==> src/rtl/vram_arbiter_if.sv <==
// Signal bundle for vram_arbiter: CPU port, display fetch port and RAM port.
// Names are from the arbiter's point of view; slave is the arbiter, master is the environment.
interface vram_arbiter_if #(
  parameter int ADDR_W = 16,
  parameter int DATA_W = 32
);
  logic                  i_cpu_req;
  logic                  i_cpu_we;
  logic [ADDR_W-1:0]     i_cpu_addr;
  logic [DATA_W-1:0]     i_cpu_wdata;
  logic [DATA_W/8-1:0]   i_cpu_wstrb;
  logic                  o_cpu_ack;
  logic [DATA_W-1:0]     o_cpu_rdata;
  logic                  i_disp_req;
  logic [ADDR_W-1:0]     i_disp_addr;
  logic                  i_disp_urgent;
  logic                  o_disp_ack;
  logic [DATA_W-1:0]     o_disp_rdata;
  logic                  o_ram_en;
  logic [DATA_W/8-1:0]   o_ram_we;
  logic [ADDR_W-1:0]     o_ram_addr;
  logic [DATA_W-1:0]     o_ram_wdata;
  logic [DATA_W-1:0]     i_ram_rdata;

  modport slave (
    input  i_cpu_req, i_cpu_we, i_cpu_addr, i_cpu_wdata, i_cpu_wstrb,
    input  i_disp_req, i_disp_addr, i_disp_urgent, i_ram_rdata,
    output o_cpu_ack, o_cpu_rdata, o_disp_ack, o_disp_rdata,
    output o_ram_en, o_ram_we, o_ram_addr, o_ram_wdata
  );

  modport master (
    output i_cpu_req, i_cpu_we, i_cpu_addr, i_cpu_wdata, i_cpu_wstrb,
    output i_disp_req, i_disp_addr, i_disp_urgent, i_ram_rdata,
    input  o_cpu_ack, o_cpu_rdata, o_disp_ack, o_disp_rdata,
    input  o_ram_en, o_ram_we, o_ram_addr, o_ram_wdata
  );
endinterface

==> src/rtl/vram_arbiter.sv <==
// Single-port VRAM arbiter between the CPU data bus and the DVI scanline fetcher.
// Optional macro VRAM_ARB_URGENT_EN lets i_disp_urgent override the display burst limit.
module vram_arbiter #(
  parameter int ADDR_W     = 16,
  parameter int DATA_W     = 32,
  parameter int DISP_BURST = 4
) (
  input  logic          i_clk_core,
  input  logic          i_rst_core,
  vram_arbiter_if.slave vram
);
  localparam int STRB_W = DATA_W / 8;
  localparam int RUN_W  = $clog2(DISP_BURST + 1);
  localparam logic [RUN_W-1:0] RUN_MAX = RUN_W'(DISP_BURST);

  typedef enum logic [1:0] {ARB, ISSUE, RESP} state_e;

  state_e              state_q;
  logic [RUN_W-1:0]    disp_run_q;
  logic                grant_disp_q;
  logic                ram_en_q;
  logic [STRB_W-1:0]   ram_we_q;
  logic [ADDR_W-1:0]   ram_addr_q;
  logic [DATA_W-1:0]   ram_wdata_q;
  logic                cpu_ack_q;
  logic                disp_ack_q;

  logic                urgent;
  logic                grant_any_d;
  logic                grant_disp_d;
  logic [RUN_W-1:0]    disp_run_d;

`ifdef VRAM_ARB_URGENT_EN
  assign urgent = vram.i_disp_urgent;
`else
  logic unused_urgent;
  assign unused_urgent = vram.i_disp_urgent;
  assign urgent        = 1'b0;
`endif

  // Grant decision; only consumed while the FSM sits in ARB.
  always_comb begin
    grant_any_d  = vram.i_cpu_req | vram.i_disp_req;
    grant_disp_d = 1'b0;
    if (vram.i_disp_req && !vram.i_cpu_req) begin
      grant_disp_d = 1'b1;
    end else if (vram.i_disp_req && vram.i_cpu_req) begin
      grant_disp_d = urgent || (disp_run_q < RUN_MAX);
    end
    disp_run_d = disp_run_q;
    if (grant_disp_d) begin
      disp_run_d = (disp_run_q == RUN_MAX) ? disp_run_q : disp_run_q + 1'b1;
    end else if (grant_any_d) begin
      disp_run_d = '0;
    end
  end

  always_ff @(posedge i_clk_core) begin
    if (i_rst_core) begin
      state_q      <= ARB;
      disp_run_q   <= '0;
      grant_disp_q <= 1'b0;
      ram_en_q     <= 1'b0;
      ram_we_q     <= '0;
      ram_addr_q   <= '0;
      ram_wdata_q  <= '0;
      cpu_ack_q    <= 1'b0;
      disp_ack_q   <= 1'b0;
    end else begin
      case (state_q)
        ARB: begin
          cpu_ack_q  <= 1'b0;
          disp_ack_q <= 1'b0;
          if (grant_any_d) begin
            state_q      <= ISSUE;
            disp_run_q   <= disp_run_d;
            grant_disp_q <= grant_disp_d;
            ram_en_q     <= 1'b1;
            ram_addr_q   <= grant_disp_d ? vram.i_disp_addr : vram.i_cpu_addr;
            // The display port is read-only, so its grants never carry strobes.
            ram_we_q     <= (!grant_disp_d && vram.i_cpu_we) ? vram.i_cpu_wstrb : '0;
            if (!grant_disp_d) begin
              ram_wdata_q <= vram.i_cpu_wdata;
            end
          end
        end
        ISSUE: begin
          state_q    <= RESP;
          ram_en_q   <= 1'b0;
          ram_we_q   <= '0;
          cpu_ack_q  <= !grant_disp_q;
          disp_ack_q <= grant_disp_q;
        end
        RESP: begin
          state_q    <= ARB;
          cpu_ack_q  <= 1'b0;
          disp_ack_q <= 1'b0;
        end
        default: begin
          state_q    <= ARB;
          ram_en_q   <= 1'b0;
          ram_we_q   <= '0;
          cpu_ack_q  <= 1'b0;
          disp_ack_q <= 1'b0;
        end
      endcase
    end
  end

  assign vram.o_ram_en     = ram_en_q;
  assign vram.o_ram_we     = ram_we_q;
  assign vram.o_ram_addr   = ram_addr_q;
  assign vram.o_ram_wdata  = ram_wdata_q;
  assign vram.o_cpu_ack    = cpu_ack_q;
  assign vram.o_disp_ack   = disp_ack_q;
  // RAM read data arrives in the RESP cycle, aligned with the ack pulse.
  assign vram.o_cpu_rdata  = vram.i_ram_rdata;
  assign vram.o_disp_rdata = vram.i_ram_rdata;
endmodule
==> src/flat_wrapper.sv <==
// flat-port wrapper written by rule: the top's interface ports become plain ports
module vram_arbiter_flat 
#(
  parameter int ADDR_W     = 16,
  parameter int DATA_W     = 32,
  parameter int DISP_BURST = 4
)
  (i_clk_core, i_rst_core, vram_i_cpu_req, vram_i_cpu_we, vram_i_cpu_addr, vram_i_cpu_wdata, vram_i_cpu_wstrb, vram_i_disp_req, vram_i_disp_addr, vram_i_disp_urgent, vram_i_ram_rdata, vram_o_cpu_ack, vram_o_cpu_rdata, vram_o_disp_ack, vram_o_disp_rdata, vram_o_ram_en, vram_o_ram_we, vram_o_ram_addr, vram_o_ram_wdata);
  vram_arbiter_if #(.ADDR_W(ADDR_W), .DATA_W(DATA_W)) vram_i ();
  input  logic i_clk_core;
  input  logic i_rst_core;
  input wire logic [$bits(vram_i.i_cpu_req)-1:0] vram_i_cpu_req;
  input wire logic [$bits(vram_i.i_cpu_we)-1:0] vram_i_cpu_we;
  input wire logic [$bits(vram_i.i_cpu_addr)-1:0] vram_i_cpu_addr;
  input wire logic [$bits(vram_i.i_cpu_wdata)-1:0] vram_i_cpu_wdata;
  input wire logic [$bits(vram_i.i_cpu_wstrb)-1:0] vram_i_cpu_wstrb;
  input wire logic [$bits(vram_i.i_disp_req)-1:0] vram_i_disp_req;
  input wire logic [$bits(vram_i.i_disp_addr)-1:0] vram_i_disp_addr;
  input wire logic [$bits(vram_i.i_disp_urgent)-1:0] vram_i_disp_urgent;
  input wire logic [$bits(vram_i.i_ram_rdata)-1:0] vram_i_ram_rdata;
  output wire logic [$bits(vram_i.o_cpu_ack)-1:0] vram_o_cpu_ack;
  output wire logic [$bits(vram_i.o_cpu_rdata)-1:0] vram_o_cpu_rdata;
  output wire logic [$bits(vram_i.o_disp_ack)-1:0] vram_o_disp_ack;
  output wire logic [$bits(vram_i.o_disp_rdata)-1:0] vram_o_disp_rdata;
  output wire logic [$bits(vram_i.o_ram_en)-1:0] vram_o_ram_en;
  output wire logic [$bits(vram_i.o_ram_we)-1:0] vram_o_ram_we;
  output wire logic [$bits(vram_i.o_ram_addr)-1:0] vram_o_ram_addr;
  output wire logic [$bits(vram_i.o_ram_wdata)-1:0] vram_o_ram_wdata;
  assign vram_i.i_cpu_req = vram_i_cpu_req;
  assign vram_i.i_cpu_we = vram_i_cpu_we;
  assign vram_i.i_cpu_addr = vram_i_cpu_addr;
  assign vram_i.i_cpu_wdata = vram_i_cpu_wdata;
  assign vram_i.i_cpu_wstrb = vram_i_cpu_wstrb;
  assign vram_i.i_disp_req = vram_i_disp_req;
  assign vram_i.i_disp_addr = vram_i_disp_addr;
  assign vram_i.i_disp_urgent = vram_i_disp_urgent;
  assign vram_i.i_ram_rdata = vram_i_ram_rdata;
  assign vram_o_cpu_ack = vram_i.o_cpu_ack;
  assign vram_o_cpu_rdata = vram_i.o_cpu_rdata;
  assign vram_o_disp_ack = vram_i.o_disp_ack;
  assign vram_o_disp_rdata = vram_i.o_disp_rdata;
  assign vram_o_ram_en = vram_i.o_ram_en;
  assign vram_o_ram_we = vram_i.o_ram_we;
  assign vram_o_ram_addr = vram_i.o_ram_addr;
  assign vram_o_ram_wdata = vram_i.o_ram_wdata;
  vram_arbiter #(.ADDR_W(ADDR_W), .DATA_W(DATA_W), .DISP_BURST(DISP_BURST)) u_core (.i_clk_core(i_clk_core), .i_rst_core(i_rst_core), .vram(vram_i));
endmodule
==> config.mk <==
export PLATFORM = ihp-sg13g2
export DESIGN_NAME = vram_arbiter_flat
export DESIGN_NICKNAME = d
export VERILOG_FILES = /design/src/rtl/vram_arbiter_if.sv /design/src/rtl/vram_arbiter.sv /design/src/flat_wrapper.sv
export SDC_FILE = /design/constraint.sdc
export NUM_CORES = 1
export LEC_CHECK = 0
export CAP_MARGIN = 20
export CORE_ASPECT_RATIO = 1.25
export CORE_MARGIN = 20
export CORE_UTILIZATION = 50
export DETAILED_ROUTE_END_ITERATION = 7
export DONT_BUFFER_PORTS = 1
export GPL_ROUTABILITY_DRIVEN = 0
export GPL_TIMING_DRIVEN = 0
export PLACE_DENSITY = 0.68
export SKIP_CTS_REPAIR_TIMING = 1
export SYNTH_ARGS = -nofsm -noshare
export SYNTH_HDL_FRONTEND = slang
export SYNTH_SLANG_ARGS = --single-unit
==> constraint.sdc <==
create_clock -name i_clk_core -period 1.9 [get_ports i_clk_core]
set_input_delay 0.38 -clock i_clk_core [delete_from_list [all_inputs] [get_ports i_clk_core]]
set_output_delay 0.38 -clock i_clk_core [all_outputs]
set_load 0.02 [all_outputs]
==> ihp-sg13g2_excerpts/config.mk <==
# Excerpt of ihp-sg13g2/config.mk
# A value set with ?= is a default, which the design's own settings replace.
export DONT_USE_CELLS += \
sg13g2_lgcp_1 \
sg13g2_sighold \
sg13g2_slgcp_1 \
sg13g2_dfrbp_2
export IO_PLACER_V ?= Metal2
export IO_PLACER_H ?= Metal3
export CORE_MARGIN ?= 17.5
export PLACE_DENSITY ?= 0.65
export MIN_ROUTING_LAYER    ?= Metal2
export MAX_ROUTING_LAYER    ?= Metal5
==> ihp-sg13g2_excerpts/tech.lef <==
# Excerpt of ihp-sg13g2/lef/sg13g2_tech.lef
LAYER Metal1
  TYPE ROUTING ;
  DIRECTION HORIZONTAL ;
  PITCH 0.42 ;
  WIDTH 0.16 ;
END Metal1
LAYER Metal2
  TYPE ROUTING ;
  DIRECTION VERTICAL ;
  PITCH 0.48 ;
  WIDTH 0.20 ;
END Metal2
LAYER Metal3
  TYPE ROUTING ;
  DIRECTION HORIZONTAL ;
  PITCH 0.42 ;
  WIDTH 0.20 ;
END Metal3
LAYER Metal4
  TYPE ROUTING ;
  DIRECTION VERTICAL ;
  PITCH 0.48 ;
  WIDTH 0.20 ;
END Metal4
LAYER Metal5
  TYPE ROUTING ;
  DIRECTION HORIZONTAL ;
  PITCH 0.42 ;
  WIDTH 0.20 ;
END Metal5
# Excerpt of ihp-sg13g2/lef/sg13g2_stdcell.lef
SITE CoreSite
  CLASS CORE ;
  SIZE 0.48 BY 3.78 ;
END CoreSite
==> ihp-sg13g2_excerpts/setRC.tcl <==
# Excerpt of ihp-sg13g2/setRC.tcl
# kohm/um and pF/um, for estimates until the routed wires are extracted.
set_layer_rc -layer Metal2 -resistance 2.53519E-03 -capacitance 1.69121E-04
set_layer_rc -layer Metal3 -resistance 1.54329E-03 -capacitance 1.82832E-04
set_layer_rc -layer Metal4 -resistance 6.31424E-04 -capacitance 1.66454E-04
set_layer_rc -layer Metal5 -resistance 6.84051E-04 -capacitance 8.57431E-05
set_wire_rc -signal -resistance 2.07259E-03 -capacitance 1.73072E-04
set_wire_rc -clock -resistance 2.48603E-03 -capacitance 1.44812E-04
==> ihp-sg13g2_excerpts/cells.lib <==
/* An excerpt, not the whole library; the values are those that the flow read. Cells: for some kinds
   of gate, the type with the most instances after synthesis of run 1. It also covers part of the
   worst setup path after layout of run 1. Some of that path's arcs have their delay table, with
   only the index points near the path's slews and loads. Where several tables fit an arc's edges,
   the slowest sets its delay; tables that set no delay on this path are left out. Further tables
   are examples, with their first few index points only. Other cells, attributes and tables are
   omitted. */
/* ihp-sg13g2/lib/sg13g2_stdcell_typ_1p20V_25C.lib */
library (sg13g2_stdcell_typ_1p20V_25C) {
  delay_model : table_lookup;
  capacitive_load_unit (1,pf);
  leakage_power_unit : "1pW";
  time_unit : "1ns";
  voltage_unit : "1V";
  nom_temperature : 25;
  nom_voltage : 1.2;
  operating_conditions (sg13g2_stdcell_typ_1p20V_25C) {
    process : 1;
    temperature : 25;
    voltage : 1.2;
  }
  power_lut_template (POWER_7x7ds1) {
    variable_1 : input_transition_time;
    variable_2 : total_output_net_capacitance;
  }
  lu_table_template (TIMING_DELAY_7x7ds1) {
    variable_1 : input_net_transition;
    variable_2 : total_output_net_capacitance;
  }
  power_lut_template (passive_POWER_7x1ds1) {
    variable_1 : input_transition_time;
  }
  cell (sg13g2_a21oi_1) {
    area : 9.072;
    cell_leakage_power : 114.477;
    pin (Y) {
      direction : "output";
      function : "!((A1*A2)+B1)";
      timing () {
        related_pin : "A2";
        timing_sense : negative_unate;
        timing_type : combinational;
        cell_rise (TIMING_DELAY_7x7ds1) {
          index_1 ("0.0186, 0.0966");
          index_2 ("0.001, 0.0234");
          values ( \
            "0.0549455, 0.186451", \
            "0.0831245, 0.219637" \
          );
        }
      }
    }
    pin (A1) {
      direction : "input";
      capacitance : 0.00301392;
      rise_capacitance : 0.00298592;
      fall_capacitance : 0.00304192;
    }
    pin (A2) {
      direction : "input";
      capacitance : 0.00304949;
      rise_capacitance : 0.00309582;
      fall_capacitance : 0.00300316;
    }
    pin (B1) {
      direction : "input";
      capacitance : 0.00287829;
      rise_capacitance : 0.0029488;
      fall_capacitance : 0.00280779;
    }
  }
  cell (sg13g2_a22oi_1) {
    area : 10.8486;
    pin (Y) {
      direction : "output";
      function : "!((A1*A2)+(B1*B2))";
      timing () {
        related_pin : "A2";
        timing_sense : negative_unate;
        timing_type : combinational;
        when : "(A1 * B1)";
        cell_fall (TIMING_DELAY_7x7ds1) {
          index_1 ("0.0966, 0.174");
          index_2 ("0.001, 0.0234");
          values ( \
            "0.0785711, 0.180684", \
            "0.0991092, 0.213344" \
          );
        }
      }
    }
    pin (A1) {
      direction : "input";
      capacitance : 0.00310361;
      rise_capacitance : 0.00308057;
      fall_capacitance : 0.00312665;
    }
    pin (A2) {
      direction : "input";
      capacitance : 0.00309569;
      rise_capacitance : 0.00314706;
      fall_capacitance : 0.00304433;
    }
    pin (B1) {
      direction : "input";
      capacitance : 0.00303787;
      rise_capacitance : 0.00317505;
      fall_capacitance : 0.0029007;
    }
    pin (B2) {
      direction : "input";
      capacitance : 0.00301539;
      rise_capacitance : 0.00307879;
      fall_capacitance : 0.002952;
    }
  }
  cell (sg13g2_and3_1) {
    area : 12.7008;
    pin (X) {
      direction : "output";
      function : "(A*B*C)";
      timing () {
        related_pin : "B";
        timing_sense : positive_unate;
        timing_type : combinational;
        cell_rise (TIMING_DELAY_7x7ds1) {
          index_1 ("0.0186, 0.0966, 0.174");
          index_2 ("0.001, 0.0234, 0.039");
          values ( \
            "0.0991048, 0.174572, 0.218677", \
            "0.129781, 0.205969, 0.250111", \
            "0.152556, 0.230409, 0.27465" \
          );
        }
      }
    }
    pin (A) {
      direction : "input";
      capacitance : 0.00253572;
      rise_capacitance : 0.0025286;
      fall_capacitance : 0.00254283;
    }
    pin (B) {
      direction : "input";
      capacitance : 0.00251441;
      rise_capacitance : 0.00255653;
      fall_capacitance : 0.00247229;
    }
    pin (C) {
      direction : "input";
      capacitance : 0.00252248;
      rise_capacitance : 0.00257661;
      fall_capacitance : 0.00246835;
    }
  }
  cell (sg13g2_buf_1) {
    area : 7.2576;
    cell_leakage_power : 110.317;
    pin (X) {
      direction : "output";
      function : "A";
    }
    pin (A) {
      direction : "input";
      capacitance : 0.00226339;
      rise_capacitance : 0.00229273;
      fall_capacitance : 0.00223405;
    }
  }
  cell (sg13g2_buf_8) {
    area : 23.5872;
    pin (X) {
      direction : "output";
      function : "A";
      timing () {
        related_pin : "A";
        timing_sense : positive_unate;
        timing_type : combinational;
        cell_rise (TIMING_DELAY_7x7ds1) {
          index_1 ("0.0186, 0.0966, 0.174, 0.3294, 0.6408");
          index_2 ("0.001, 0.1872");
          values ( \
            "0.0558704, 0.128711", \
            "0.0936785, 0.167695", \
            "0.118276, 0.194256", \
            "0.153844, 0.234287", \
            "0.202884, 0.292883" \
          );
        }
      }
    }
    pin (A) {
      direction : "input";
      capacitance : 0.00856578;
      rise_capacitance : 0.00870885;
      fall_capacitance : 0.00842272;
    }
  }
  cell (sg13g2_dfrbpq_1) {
    area : 48.9888;
    cell_leakage_power : 510.516;
    pin (Q) {
      direction : "output";
      function : "IQ";
      timing () {
        related_pin : "CLK";
        timing_sense : non_unate;
        timing_type : rising_edge;
        cell_fall (TIMING_DELAY_7x7ds1) {
          index_1 ("0.0186, 0.0966");
          index_2 ("0.001, 0.0234, 0.039");
          values ( \
            "0.154285, 0.209118, 0.243731", \
            "0.191894, 0.246853, 0.281603" \
          );
        }
      }
    }
    pin (CLK) {
      direction : "input";
      capacitance : 0.00276968;
      rise_capacitance : 0.00296935;
      fall_capacitance : 0.00253673;
      internal_power () {
        rise_power (passive_POWER_7x1ds1) {
          index_1 ("0.0186, 0.0966");
          values ( \
            "0.0110468, 0.0106605" \
          );
        }
      }
    }
    pin (D) {
      direction : "input";
      capacitance : 0.00141962;
      rise_capacitance : 0.00140953;
      fall_capacitance : 0.00142972;
    }
    pin (RESET_B) {
      direction : "input";
      capacitance : 0.00508666;
      rise_capacitance : 0.00509659;
      fall_capacitance : 0.00507838;
    }
    ff (IQ,IQN) {
      clear : "RESET_B'";
      clocked_on : "CLK";
      next_state : "D";
    }
  }
  cell (sg13g2_nand2_1) {
    area : 7.2576;
    cell_leakage_power : 81.2456;
    pin (Y) {
      direction : "output";
      function : "!(A*B)";
      internal_power () {
        related_pin : "B";
        rise_power (POWER_7x7ds1) {
          index_1 ("0.0186, 0.0966, 0.174");
          index_2 ("0.001, 0.0234, 0.039");
          values ( \
            "0.00191815, 0.00206323, 0.00203896", \
            "0.00176814, 0.00192937, 0.00193448", \
            "0.00188254, 0.00186873, 0.00190522" \
          );
        }
      }
    }
    pin (A) {
      direction : "input";
      capacitance : 0.00288593;
      rise_capacitance : 0.00292764;
      fall_capacitance : 0.00284422;
    }
    pin (B) {
      direction : "input";
      capacitance : 0.00297812;
      rise_capacitance : 0.00309603;
      fall_capacitance : 0.0028602;
    }
  }
  cell (sg13g2_nor2_1) {
    area : 7.2576;
    cell_leakage_power : 82.9235;
    pin (Y) {
      direction : "output";
      function : "!(A+B)";
    }
    pin (A) {
      direction : "input";
      capacitance : 0.00304068;
      rise_capacitance : 0.00301218;
      fall_capacitance : 0.00306918;
    }
    pin (B) {
      direction : "input";
      capacitance : 0.00291906;
      rise_capacitance : 0.00299277;
      fall_capacitance : 0.00284534;
    }
  }
  cell (sg13g2_nor2_2) {
    area : 10.8864;
    pin (Y) {
      direction : "output";
      function : "!(A+B)";
      timing () {
        related_pin : "A";
        timing_sense : negative_unate;
        timing_type : combinational;
        cell_rise (TIMING_DELAY_7x7ds1) {
          index_1 ("0.0186, 0.0966, 0.174");
          index_2 ("0.001, 0.0234");
          values ( \
            "0.0393946, 0.106203", \
            "0.0627281, 0.136898", \
            "0.0745904, 0.16073" \
          );
        }
      }
    }
    pin (A) {
      direction : "input";
      capacitance : 0.00580332;
      rise_capacitance : 0.0057576;
      fall_capacitance : 0.00584904;
    }
    pin (B) {
      direction : "input";
      capacitance : 0.00560432;
      rise_capacitance : 0.00575112;
      fall_capacitance : 0.00545751;
    }
  }
}
**Cells and area after synthesis of run 1, for the excerpt's cell types**

Cells by type:

| cell | number | area of all instances (um2) |
|---|---|---|
| nand2_1 | 88 | 638.7 |
| buf_1 | 72 | 522.5 |
| dfrbpq_1 | 61 | 2988.3 |
| a21oi_1 | 56 | 508.0 |
| a22oi_1 | 18 | 195.3 |
| buf_8 | 7 | 165.1 |
| nor2_1 | 5 | 36.3 |
| and3_1 | 3 | 38.1 |
| nor2_2 | 1 | 10.9 |
| other types (13) | 24 | 250.4 |
| all cells | 335 | 5353.6 |

**Worst setup path after layout of run 1, arc by arc**

With extracted wires. A load is pins plus wire; the timer also models wire resistance, so a delay can differ from the table's value at that load.

- Kind: flip-flop to flip-flop
- Launch clock arrival: 0.3298 ns

Arcs:

| cell | timing arc | edge in and out | input wire delay (ns) | slew at the input (ns) | load capacitance (pF) | arc delay (ns) |
|---|---|---|---|---|---|---|
| dfrbpq_1 | CLK to Q | rise to fall | 0.0000 | 0.0302 | 0.0204 | 0.2072 |
| nor2_2 | A to Y | fall to rise | 0.0004 | 0.0704 | 0.0198 | 0.1150 |
| and3_1 | B to X | rise to rise | 0.0002 | 0.1022 | 0.0093 | 0.1597 |
| buf_8 | A to X | rise to rise | 0.0000 | 0.0551 | 0.0154 | 0.0792 |
| buf_1 | A to X | rise to rise | 0.0002 | 0.0228 | 0.0464 | 0.1812 |
| buf_8 | A to X | rise to rise | 0.0001 | 0.1938 | 0.0189 | 0.1301 |
| buf_1 | A to X | rise to rise | 0.0002 | 0.0311 | 0.0368 | 0.1580 |
| a22oi_1 | A2 to Y | rise to fall | 0.0003 | 0.1553 | 0.0060 | 0.1187 |
| a21oi_1 | A2 to Y | fall to rise | 0.0001 | 0.0748 | 0.0038 | 0.0921 |

- Arrival: 1.5725 ns
- Required time: 2.1020 ns
- Slack: 0.5295 ns

==> results of run 1 <==
-- metal layers --
layer,vias up,wire length (um)
Metal4,0,95
Metal1,1229,-
Metal5,-,0
Metal3,27,5810
Metal2,1044,7760
-- layout make-up --
type                            instances  area share [%]
Buffer                                 85            12.3
Clock inverter                          3           0.258
Sequential cell                        61            47.2
Timing Repair Buffer                   18            2.06
Multi-Input combinational cell        185            24.7
Clock buffer                           17            6.19
Tie cell                               61            7.00
Inverter                                3           0.258
-- cell families after synthesis --
group,Yosys count
AOI/OAI and AO/OA,76
buffers and inverters,88
DFF,61
other,1
and+or+nand+nor,109
-- through the flow --
step	worst slack, ps	total power (uW)
after global routing	382	3250
after detailed placement	417	2170
after global placement	747	2160
after floorplan	916	2100
after CTS	513	3170
final	529	3150
-- power by group through the flow --
stage          logic [uW]  registers (uW)  clock network (uW)
2_1_floorplan         203            1900                   0
3_3_place_gp          242            1910                   0
3_5_place_dp          259            1920                   0
4_1_cts               260            1900                1020
5_1_grt               286            1900                1060
6_report              258            1900                 996
-- state kept, by name, indices dropped and copies added, names as in the netlist --
| register | cells |
|---|---|
| u_core.vram.o_ram_we | 4 |
| u_core.vram.o_ram_addr | 16 |
| u_core.vram.o_disp_ack | 1 |
| u_core.vram.o_cpu_ack | 1 |
| u_core.grant_disp_q | 1 |
| u_core.vram.o_ram_wdata | 32 |
| u_core.disp_run_q | 3 |
| u_core.state_q | 2 |
| u_core.vram.o_ram_en | 1 |
-- worst min-delay path by stage --
stage | slack [ps] | cells after the start | startpoint | end
after floorplan | 240 | 1 | u_core.grant_disp_q$_SDFFE_PP0P_ | u_core.vram.o_cpu_ack$_SDFF_PP0_
after global placement | 250 | 1 | u_core.grant_disp_q$_SDFFE_PP0P_ | u_core.vram.o_cpu_ack$_SDFF_PP0_
after detailed placement | 260 | 1 | u_core.grant_disp_q$_SDFFE_PP0P_ | u_core.vram.o_cpu_ack$_SDFF_PP0_
after CTS | 140 | 2 | vram_i_cpu_wdata[28] | u_core.vram.o_ram_wdata[28]$_SDFFE_PP0P_
after global routing | 130 | 2 | vram_i_cpu_wdata[3] | u_core.vram.o_ram_wdata[3]$_SDFFE_PP0P_
final | 160 | 2 | vram_i_cpu_wdata[23] | u_core.vram.o_ram_wdata[23]$_SDFFE_PP0P_
-- synth_stat cells --
master | instances | area [um2]
a21oi_1 | 56 | 508
a221oi_1 | 1 | 14.5
a22oi_1 | 18 | 195
and2_1 | 1 | 9.07
and3_1 | 3 | 38.1
buf_1 | 72 | 523
buf_16 | 1 | 45.4
buf_2 | 5 | 45.4
buf_8 | 7 | 165
dfrbpq_1 | 61 | 2990
inv_1 | 3 | 16.3
nand2_1 | 88 | 639
nand2b_1 | 1 | 9.07
nand3_1 | 5 | 45.4
nand3b_1 | 1 | 12.7
nor2_1 | 5 | 36.3
nor2_2 | 1 | 10.9
nor2b_1 | 1 | 9.07
nor3_1 | 2 | 18.1
o21ai_1 | 1 | 9.07
or2_1 | 1 | 9.07
tiehi | 1 | 7.26
==> reports/results.txt, run 1 <==
Iteration-0 DRC Markers: 78
Slowest CP cell: dfrbpq_1
Comb pwr share: 8.2%
Worst-path clk slew: 30 ps
Slew @ Worst Pin: 214 ps
Fin util: 62.6%
CP Capture Type: register
Worst hold path type: input pin to register
Clock Path Buffers: 2
Area grow syn2layout: 18.2%
Cell Chain, Critical Path: nor2_2 > and3_1 > buf_8 > buf_1 > buf_8 > buf_1 > a22oi_1 > a21oi_1
Syn Area/Cell: 16.0 um2
Post-route insts no fill: 433
Net Sw Power: 591 uW
Area post-placement: 5920 um2
Final setup TNS: 0 ps
Initial Util: 53.0%
Internal: 2560 uW
VDD IR max: 6.08 mV
Routed length per instance: 31.6 um
Global-route wire length before repair: 19100 um
Max-cap violation count: 0
Commonest non-fill, non-tap cells in the layout: buf_1 (90), nand2_1 (88), dfrbpq_1 (61), tiehi (61), a21oi_1 (56)
Simple-gate area share of the yosys netlist: 15.6%
Largest net degree at the start of global routing: 17
Post-synthesis cell count: 335
Max FO, Critical Path: 8
Input/output buffers: 0
CP peak stage delay: 210 ps
Well tap count: 0
Total track usage: 9.03%
CTS buffer count: 17
Multi-input logic area: 1560 um2
Register area share after synthesis: 55.8%
Sink Count: 61
Antenna-violating nets left: 0
Ant. Diodes: 0
Crit-path leading delay family: buffers and inverters
Clock Latency Late Sink: 330 ps
Crit path buf inv count: 4
WHS: 156 ps
Area occupied by registers: 2990 um2
Final WL: 13700 um
Worst r2r src: u_core.state_q[1]$_SDFFE_PP0P_
Via density: 5.31
Final Max Tran Viols: 0
Initial antenna violation count: 0
Hpwl dp: 11800 um
Final nets: 538
Compound-gate portion of the synthesized area: 13.6%
Crit path depth: 8
Via count: 2300
Switch share: 18.8%
CP startpoint kind: register
Flop pwr share: 60.2%
GRT Metal4 Usage: 0%
Clock share of power: 31.6%
Vias in the first global route: 2394
Die area: 20600 um2
Power Density: 498 nW/um2
Finished layout cell area: 6330 um2
Yosys cell types: 22
Routing usage on Metal2: 23.4%
Flop and latch count out of synthesis: 61
Grt ovf: 0
Chip Height: 156 um
CTS tree: built
Unrepaired setup endpoints after global routing: no
P_leak: 0.268 uW
Critical path endpoint: u_core.vram.o_ram_addr[3]$_SDFFE_PP0P_
Post-Syn Area: 5350 um2
Crit path kind: register to register
Failing checks: max-fanout violations
Setup-failing EPs final: 0
Worst R2R Setup Slack: 530 ps
WP data required: 2100 ps
Detailed Routing Iterations Pass 1: 6
Most common cell after layout, fill and taps aside: buf_1
Core Area: 10100 um2
XOR/XNOR share of the synthesized area: 0%
DR DRC count: 0
Metal3 usage: 14.0%
Yosys warnings: 1
Ports: 225
Placed instance count: 413
Clock skew: 4.49 ps
Status: finished with violations
Mux contribution to synthesized area: 0%
Chip width: 133 um
Critical path origin: u_core.state_q[1]$_SDFFE_PP0P_
Worst Reg-to-Reg Cells: 8
Tmin final: 1370 ps
Data arrival time of the critical path: 1570 ps
Busiest layer in global routing: Metal2
Final hold viol count: 0
Row count: 29
Clk root buf: buf_4
Final period util: 72.1%
Fmax: 730 MHz
Worst r2r dst: u_core.vram.o_ram_addr[3]$_SDFFE_PP0P_
Relative slew slack: 91.5%
Layout cell share with drive strength beyond 1: 7.16%
# fillers: 526
Pins over their fanout limit: 1
# H-tree levels: 4
Main combinational cell family by area after synthesis: simple AND/OR/NAND/NOR gates
Power figures use the tool's default switching activity.
==> run 2: changes to the inputs <==
--- a/config.mk
+++ b/config.mk
@@ -5,6 +5,7 @@
 export SDC_FILE = /design/constraint.sdc
 export NUM_CORES = 1
 export LEC_CHECK = 0
+export ABC_AREA = 1
 export CAP_MARGIN = 20
 export CORE_ASPECT_RATIO = 1.25
 export CORE_MARGIN = 20
@@ -13,7 +14,7 @@
 export DONT_BUFFER_PORTS = 1
 export GPL_ROUTABILITY_DRIVEN = 0
 export GPL_TIMING_DRIVEN = 0
-export PLACE_DENSITY = 0.68
+export PLACE_DENSITY = 0.7
 export SKIP_CTS_REPAIR_TIMING = 1
 export SYNTH_ARGS = -nofsm -noshare
 export SYNTH_HDL_FRONTEND = slang
==> constraint.sdc (replaced) <==
create_clock -name i_clk_core -period 1.2 [get_ports i_clk_core]
set_input_delay 0.24 -clock i_clk_core [delete_from_list [all_inputs] [get_ports i_clk_core]]
set_output_delay 0.24 -clock i_clk_core [all_outputs]
set_load 0.02 [all_outputs]
==> reports/results.txt, run 2 <==
Well tap count: 0 (unchanged)
Max-cap violation count: 0 (unchanged)
Post-route insts no fill: 509 (+18%)
Worst hold path type: input pin to register
Pins over their fanout limit: 1 (unchanged)
P_leak: 0.278 uW (+3.7%)
Global-route wire length before repair: 20300 um (+5.8%)
Status: finished with violations
Tmin final: 1130 ps (-240 ps)
Detailed Routing Iterations Pass 1: 4 (-2)
Main synth FF type: dfrbpq_1
CTS buffer count: 17 (unchanged)
Most common cell after layout, fill and taps aside: buf_1
Clock Path Buffers: 2 (unchanged)
Clk root buf: buf_4
CP Capture Type: register
Worst r2r src: u_core.state_q[0]$_SDFFE_PP0P_
CP startpoint kind: register
Initial Util: 53.0% (about the same)
Max FO, Critical Path: 8 (unchanged)
Yosys cell types: 19 (-14%)
WHS: 34.9 ps (-121 ps)
Sink Count: 61 (unchanged)
Die area: 21700 um2 (+5.2%)
Chip Height: 160 um (+2.6%)
Syn Area/Cell: 14.3 um2 (-10%)
Final Max Tran Viols: 0 (unchanged)
Iteration-0 DRC Markers: 148 (+90%)
Top-count cell post-synth: nand2_1
Relative slew slack: 91.3% (-0.19 points)
Final period util: 94.2% (+22 points)
Row count: 30 (+3.4%)
Commonest non-fill, non-tap cells in the layout: buf_1 (98), nand2_1 (83), nor2_1 (71)
Register area share after synthesis: 52.1% (-3.8 points)
Initial antenna violation count: 0 (unchanged)
Worst R2R Setup Slack: 70 ps (-460 ps)
Critical path origin: u_core.state_q[0]$_SDFFE_PP0P_
Final nets: 614 (+14%)
Routed length per instance: 28.2 um (-11%)
VDD IR max: 6.60 mV (+8.5%)
Largest net degree at the start of global routing: 17 (unchanged)
Layout cell share with drive strength beyond 1: 8.84% (+1.7 points)
Antenna-violating nets left: 0 (unchanged)
Via density: 5.25 (-1.1%)
Unrepaired setup endpoints after global routing: no
Crit path kind: register to register
Post-synth top cells: nand2_1 (84), buf_1 (78), nor2_1 (71), dfrbpq_1 (61), a21oi_1 (26)
Flop and latch count out of synthesis: 61 (unchanged)
Input/output buffers: 0 (unchanged)
Worst-path clk slew: 30 ps (about the same)
Fin util: 62.9% (+0.30 points)
Yosys top cell area share: 52.1% (-3.8 points)
Final hold viol count: 0 (unchanged)
Hold path startpoint: vram_i_cpu_we
Area grow syn2layout: 18.8%
Yosys warnings: 1 (unchanged)
Hpwl dp: 12400 um (+4.7%)
Tot Pwr: 5200 uW (+65%)
Chip width: 136 um (+2.5%)
Post-synthesis cell count: 401 (+20%)
WP data required: 1400 ps (-700 ps)
Power Density: 762 nW/um2 (+53%)
Ant. Diodes: 0 (unchanged)
Placed instance count: 482 (+17%)
Clock skew: 2.23 ps (-2.26 ps)
Core Area: 10800 um2 (+7.2%)
Failing checks: max-fanout violations
Post-Syn Area: 5740 um2 (+7.2%)
Grt ovf: 0 (unchanged)
Fmax: 885 MHz (+21%)
Vias in the first global route: 2610 (+9.0%)
# fillers: 595 (+13%)
Total track usage: 8.84% (-0.19 points)
CTS tree: built
Ports: 225 (unchanged)
Clock Latency Late Sink: 330 ps (about the same)
Setup-failing EPs final: 0 (unchanged)
Slew @ Worst Pin: 219 ps (+4.81 ps)
DR DRC count: 0 (unchanged)
Top post-synthesis cells by area: dfrbpq_1 (52%), nand2_1 (11%), buf_1 (9.9%), nor2_1 (9.0%), a21oi_1 (4.1%)
Via count: 2674 (+16%)
Yosys top cell by area: dfrbpq_1
Data arrival time of the critical path: 1330 ps (-240 ps)
Max reg flops: 32 (unchanged)
Final WL: 14300 um (+4.9%)
# H-tree levels: 4 (unchanged)
-- run 2: cell count changes in the layout (fill, tap and decap cells not counted), sizes merged, moves of 7 or more --
cell / previous run / this run
nor3: 2 / 35
a21oi: 56 / 26
a22oi: 18 / 0
nor2: 6 / 72
inv: 6 / 13
nand3: 5 / 19
buf: 120 / 129
-- run 2: final cells by class --
| cell class | instances | area, um2 | area share, % |
|---|---|---|---|
| tie cells | 61 | 443 | 6.49 |
| clock buffers | 17 | 392 | 5.75 |
| multi-input cells | 244 | 2020 | 29.6 |
| repair buffers | 28 | 230 | 3.38 |
| clock inverters | 3 | 16.3 | 0.239 |
| flip-flops and latches | 61 | 2990 | 43.8 |
| plain buffers | 85 | 670 | 9.82 |
| inverters | 10 | 59.9 | 0.878 |
-- run 2: through the flow --
step | setup TNS [ps] | cell area (um2) | setup WS [ps]
final | 0 | 6820 | 69.4
after global routing | 0 | 6820 | 1.15
after CTS | -2770 | 6740 | -122
after detailed placement | -4030 | 6330 | -164
after global placement | 0 | 6180 | 23.5
after floorplan | 0 | 6180 | 196
-- run 2: routing by layer --
metal   GRT usage [%]  up-vias  wire [um]
Metal1              -     1422          -
Metal2           24.4     1207       8720
Metal3           12.2       45       5460
Metal4              0        0        165
Metal5              0        -          0
-- run 2: worst paths after layout --
check / endpoint / cells after the start
hold / removal: u_core.vram.o_ram_we[0]$_SDFFE_PP0P_ / 2
setup / recovery: u_core.vram.o_ram_wdata[31]$_SDFFE_PP0P_ / 9
hold reg to reg: u_core.vram.o_cpu_ack$_SDFF_PP0_ / 1
setup reg to reg: u_core.vram.o_ram_wdata[31]$_SDFFE_PP0P_ / 9
-- run 2: logic make-up after synthesis --
family | after synthesis | share of synthesized area, %
simple gates | 218 | 31.0
buf+inv | 95 | 12.7
flops | 61 | 52.1
compound gates | 26 | 4.11
other cells | 1 | 0.126
-- run 2: power by group --
| part | switching [uW] | internal [uW] | total, uW |
|---|---|---|---|
| sequential | 161 | 2960 | 3120 |
| clock | 552 | 1010 | 1560 |
| combinational | 334 | 185 | 519 |
| total | 1050 | 4150 | 5200 |
-- run 2: worst max-delay path, stage by stage, from the launching register on --
cell and delay (ps):
dfrbpq_1 180, inv_1 60, nand2_1 80, nor2_2 110, nand2_2 120, buf_4 110
buf_2 90, buf_2 120, nor2_1 90, nor3_2 50
==> run 3: changes to the inputs <==
--- a/config.mk
+++ b/config.mk
@@ -14,8 +14,8 @@
 export DONT_BUFFER_PORTS = 1
 export GPL_ROUTABILITY_DRIVEN = 0
 export GPL_TIMING_DRIVEN = 0
-export PLACE_DENSITY = 0.7
-export SKIP_CTS_REPAIR_TIMING = 1
+export PLACE_DENSITY = 0.68
 export SYNTH_ARGS = -nofsm -noshare
 export SYNTH_HDL_FRONTEND = slang
 export SYNTH_SLANG_ARGS = --single-unit
+export TNS_END_PERCENT = 100
==> constraint.sdc (replaced) <==
create_clock -name i_clk_core -period 1.25 [get_ports i_clk_core]
set_input_delay 0.25 -clock i_clk_core [delete_from_list [all_inputs] [get_ports i_clk_core]]
set_output_delay 0.25 -clock i_clk_core [all_outputs]
set_load 0.02 [all_outputs]
==> reports/results.txt, run 3 (same netlist as run 2, synthesis figures left out) <==
Sink Count: 61 (unchanged)
Final setup TNS: 0 ps (unchanged)
CP startpoint kind: register
Most common cell after layout, fill and taps aside: buf_1
Metal3 usage: 12.4% (+0.15 points)
Hpwl dp: 12500 um (+0.83%)
Worst hold path type: input pin to register
Power Density: 736 nW/um2 (-3.4%)
Pre-CTS setup slack: -129 ps (+34.3 ps)
Relative slew slack: 91.4% (+0.13 points)
Routing usage on Metal2: 25.4% (+1.0 points)
Vias in the first global route: 2585 (-0.96%)
Final hold viol count: 0 (unchanged)
Commonest non-fill, non-tap cells in the layout: buf_1 (99), nand2_1 (83), nor2_1 (71)
Clock Latency Late Sink: 330 ps (about the same)
Status: finished with violations
DR WL Metal3: 5530 um (+1.3%)
Finished layout cell area: 6800 um2 (-0.24%)
Data arrival time of the critical path: 1350 ps (+20 ps)
GRT Metal4 Usage: 0% (unchanged)
Most frequent CP cell: buf_1
P_leak: 0.282 uW (+1.6%)
Crit path kind: register to register
Well tap count: 0 (unchanged)
Input/output buffers: 0 (unchanged)
Smallest setup slack after layout: 109 ps (+39.4 ps)
Antenna-violating nets left: 0 (unchanged)
Clock Path Buffers: 2 (unchanged)
Final nets: 613 (-0.16%)
Ports: 225 (unchanged)
Via count: 2589 (-3.2%)
Chip width: 136 um (unchanged)
Max FO, Critical Path: 8 (unchanged)
Chip Height: 160 um (unchanged)
Global-route wire length before repair: 20700 um (+2.3%)
# H-tree levels: 4 (unchanged)
Area post-placement: 6330 um2 (unchanged)
CP peak stage delay: 210 ps (+30 ps)
Failing checks: max-fanout violations
Pins over their fanout limit: 1 (unchanged)
Hold path startpoint: vram_i_cpu_wdata[1]
Slew @ Worst Pin: 216 ps (-3.18 ps)
Unrepaired setup endpoints after global routing: no
CTS buffer count: 17 (unchanged)
DRT Metal2 WL: 8980 um (+2.9%)
Detailed Routing Iterations Pass 1: 4 (unchanged)
CP Capture Type: register
DR DRC count: 0 (unchanged)
Final WL: 14600 um (+1.7%)
Crit-path leading delay family: simple AND/OR/NAND/NOR gates
Iteration-0 DRC Markers: 77 (-48%)
Final Max Tran Viols: 0 (unchanged)
Largest net degree at the start of global routing: 17 (unchanged)
Fmax: 876 MHz (-0.93%)
Row count: 30 (unchanged)
Core Area: 10800 um2 (unchanged)
CTS tree: built
VDD IR max: 6.11 mV (-7.5%)
Worst r2r src: u_core.disp_run_q[2]$_SDFFE_PP0P_
Initial Util: 53.0% (unchanged)
Max reg flops: 32 (unchanged)
Die area: 21700 um2 (unchanged)
Tmin final: 1140 ps (+10.6 ps)
Slowest CP cell: dfrbpq_1
Area grow syn2layout: 18.5%
Routed length per instance: 28.7 um (+1.9%)
Crit path buf inv count: 2 (-2)
Max-cap violation count: 0 (unchanged)
Critical path origin: u_core.disp_run_q[2]$_SDFFE_PP0P_
Setup-failing EPs final: 0 (unchanged)
Ant. Diodes: 0 (unchanged)
Metal4 wire len: 81 um (-51%)
Worst-path clk slew: 30 ps (about the same)
Clock skew: 12.3 ps (+10.0 ps)
Layout cell share with drive strength beyond 1: 8.46% (-0.38 points)
Cell Chain, Critical Path: nand2_2 > nand2_1 > buf_1 > buf_1 > nand4_1 > a21oi_1
WHS: 40.7 ps (+5.82 ps)
Busiest layer in global routing: Metal2
Total track usage: 9.11% (+0.27 points)
Grt ovf: 0 (unchanged)
Clk root buf: buf_4
Initial antenna violation count: 0 (unchanged)
Tot Pwr: 5010 uW (-3.7%)
WP data required: 1460 ps (+60 ps)
Final period util: 91.3% (-2.9 points)
Via density: 5.10 (-3.0%)
==> run 3: final timing paths <==
kind	cells past startpoint	end	slack, ps
max	6	u_core.vram.o_ram_we[0]$_SDFFE_PP0P_	110
min	2	u_core.vram.o_ram_wdata[1]$_SDFFE_PP0P_	40
max reg2reg	6	u_core.vram.o_ram_we[0]$_SDFFE_PP0P_	110
min reg2reg	1	u_core.vram.o_cpu_ack$_SDFF_PP0_	260
==> run 3: metrics by stage <==
stage	util, %	std cells
6_report	62.8	508
3_3_place_gp	57.0	461
2_1_floorplan	-	461
5_1_grt	62.8	508
3_5_place_dp	58.4	482
4_1_cts	62.6	506
==> run 3: metal layers <==
metal / vias up / part of all wire, %
Metal1: 1422 / -
Metal2: 1141 / 62
Metal3: 26 / 38
Metal4: 0 / 0.56
Metal5: - / 0
==> run 3: timing repair <==
| action | CTS | global route |
|---|---|---|
| hold endpoints to repair | 1 | 0 |
| hold buffers | 1 | 0 |
| setup endpoints to repair | 23 | 30 |
| pin swaps | 1 | 2 |
| setup buffers | 3 | 2 |
| gates resized for setup | 1 | 5 |
==> run 3: power breakdown <==
part	switching [uW]	total, uW	internal (uW)
Clock	547	1520	969
Combinational	324	498	175
Sequential	153	2990	2840
Total	1020	5010	3980
==> run 3: area by class of cell <==
class	count	area (um2)
Multi-Input combinational cell	244	2020
Clock inverter	3	16.3
Sequential cell	61	2990
Buffer	85	670
Fill cell	577	4030
Clock buffer	17	392
Inverter	10	59.9
Timing Repair Buffer	27	214
Tie cell	61	443
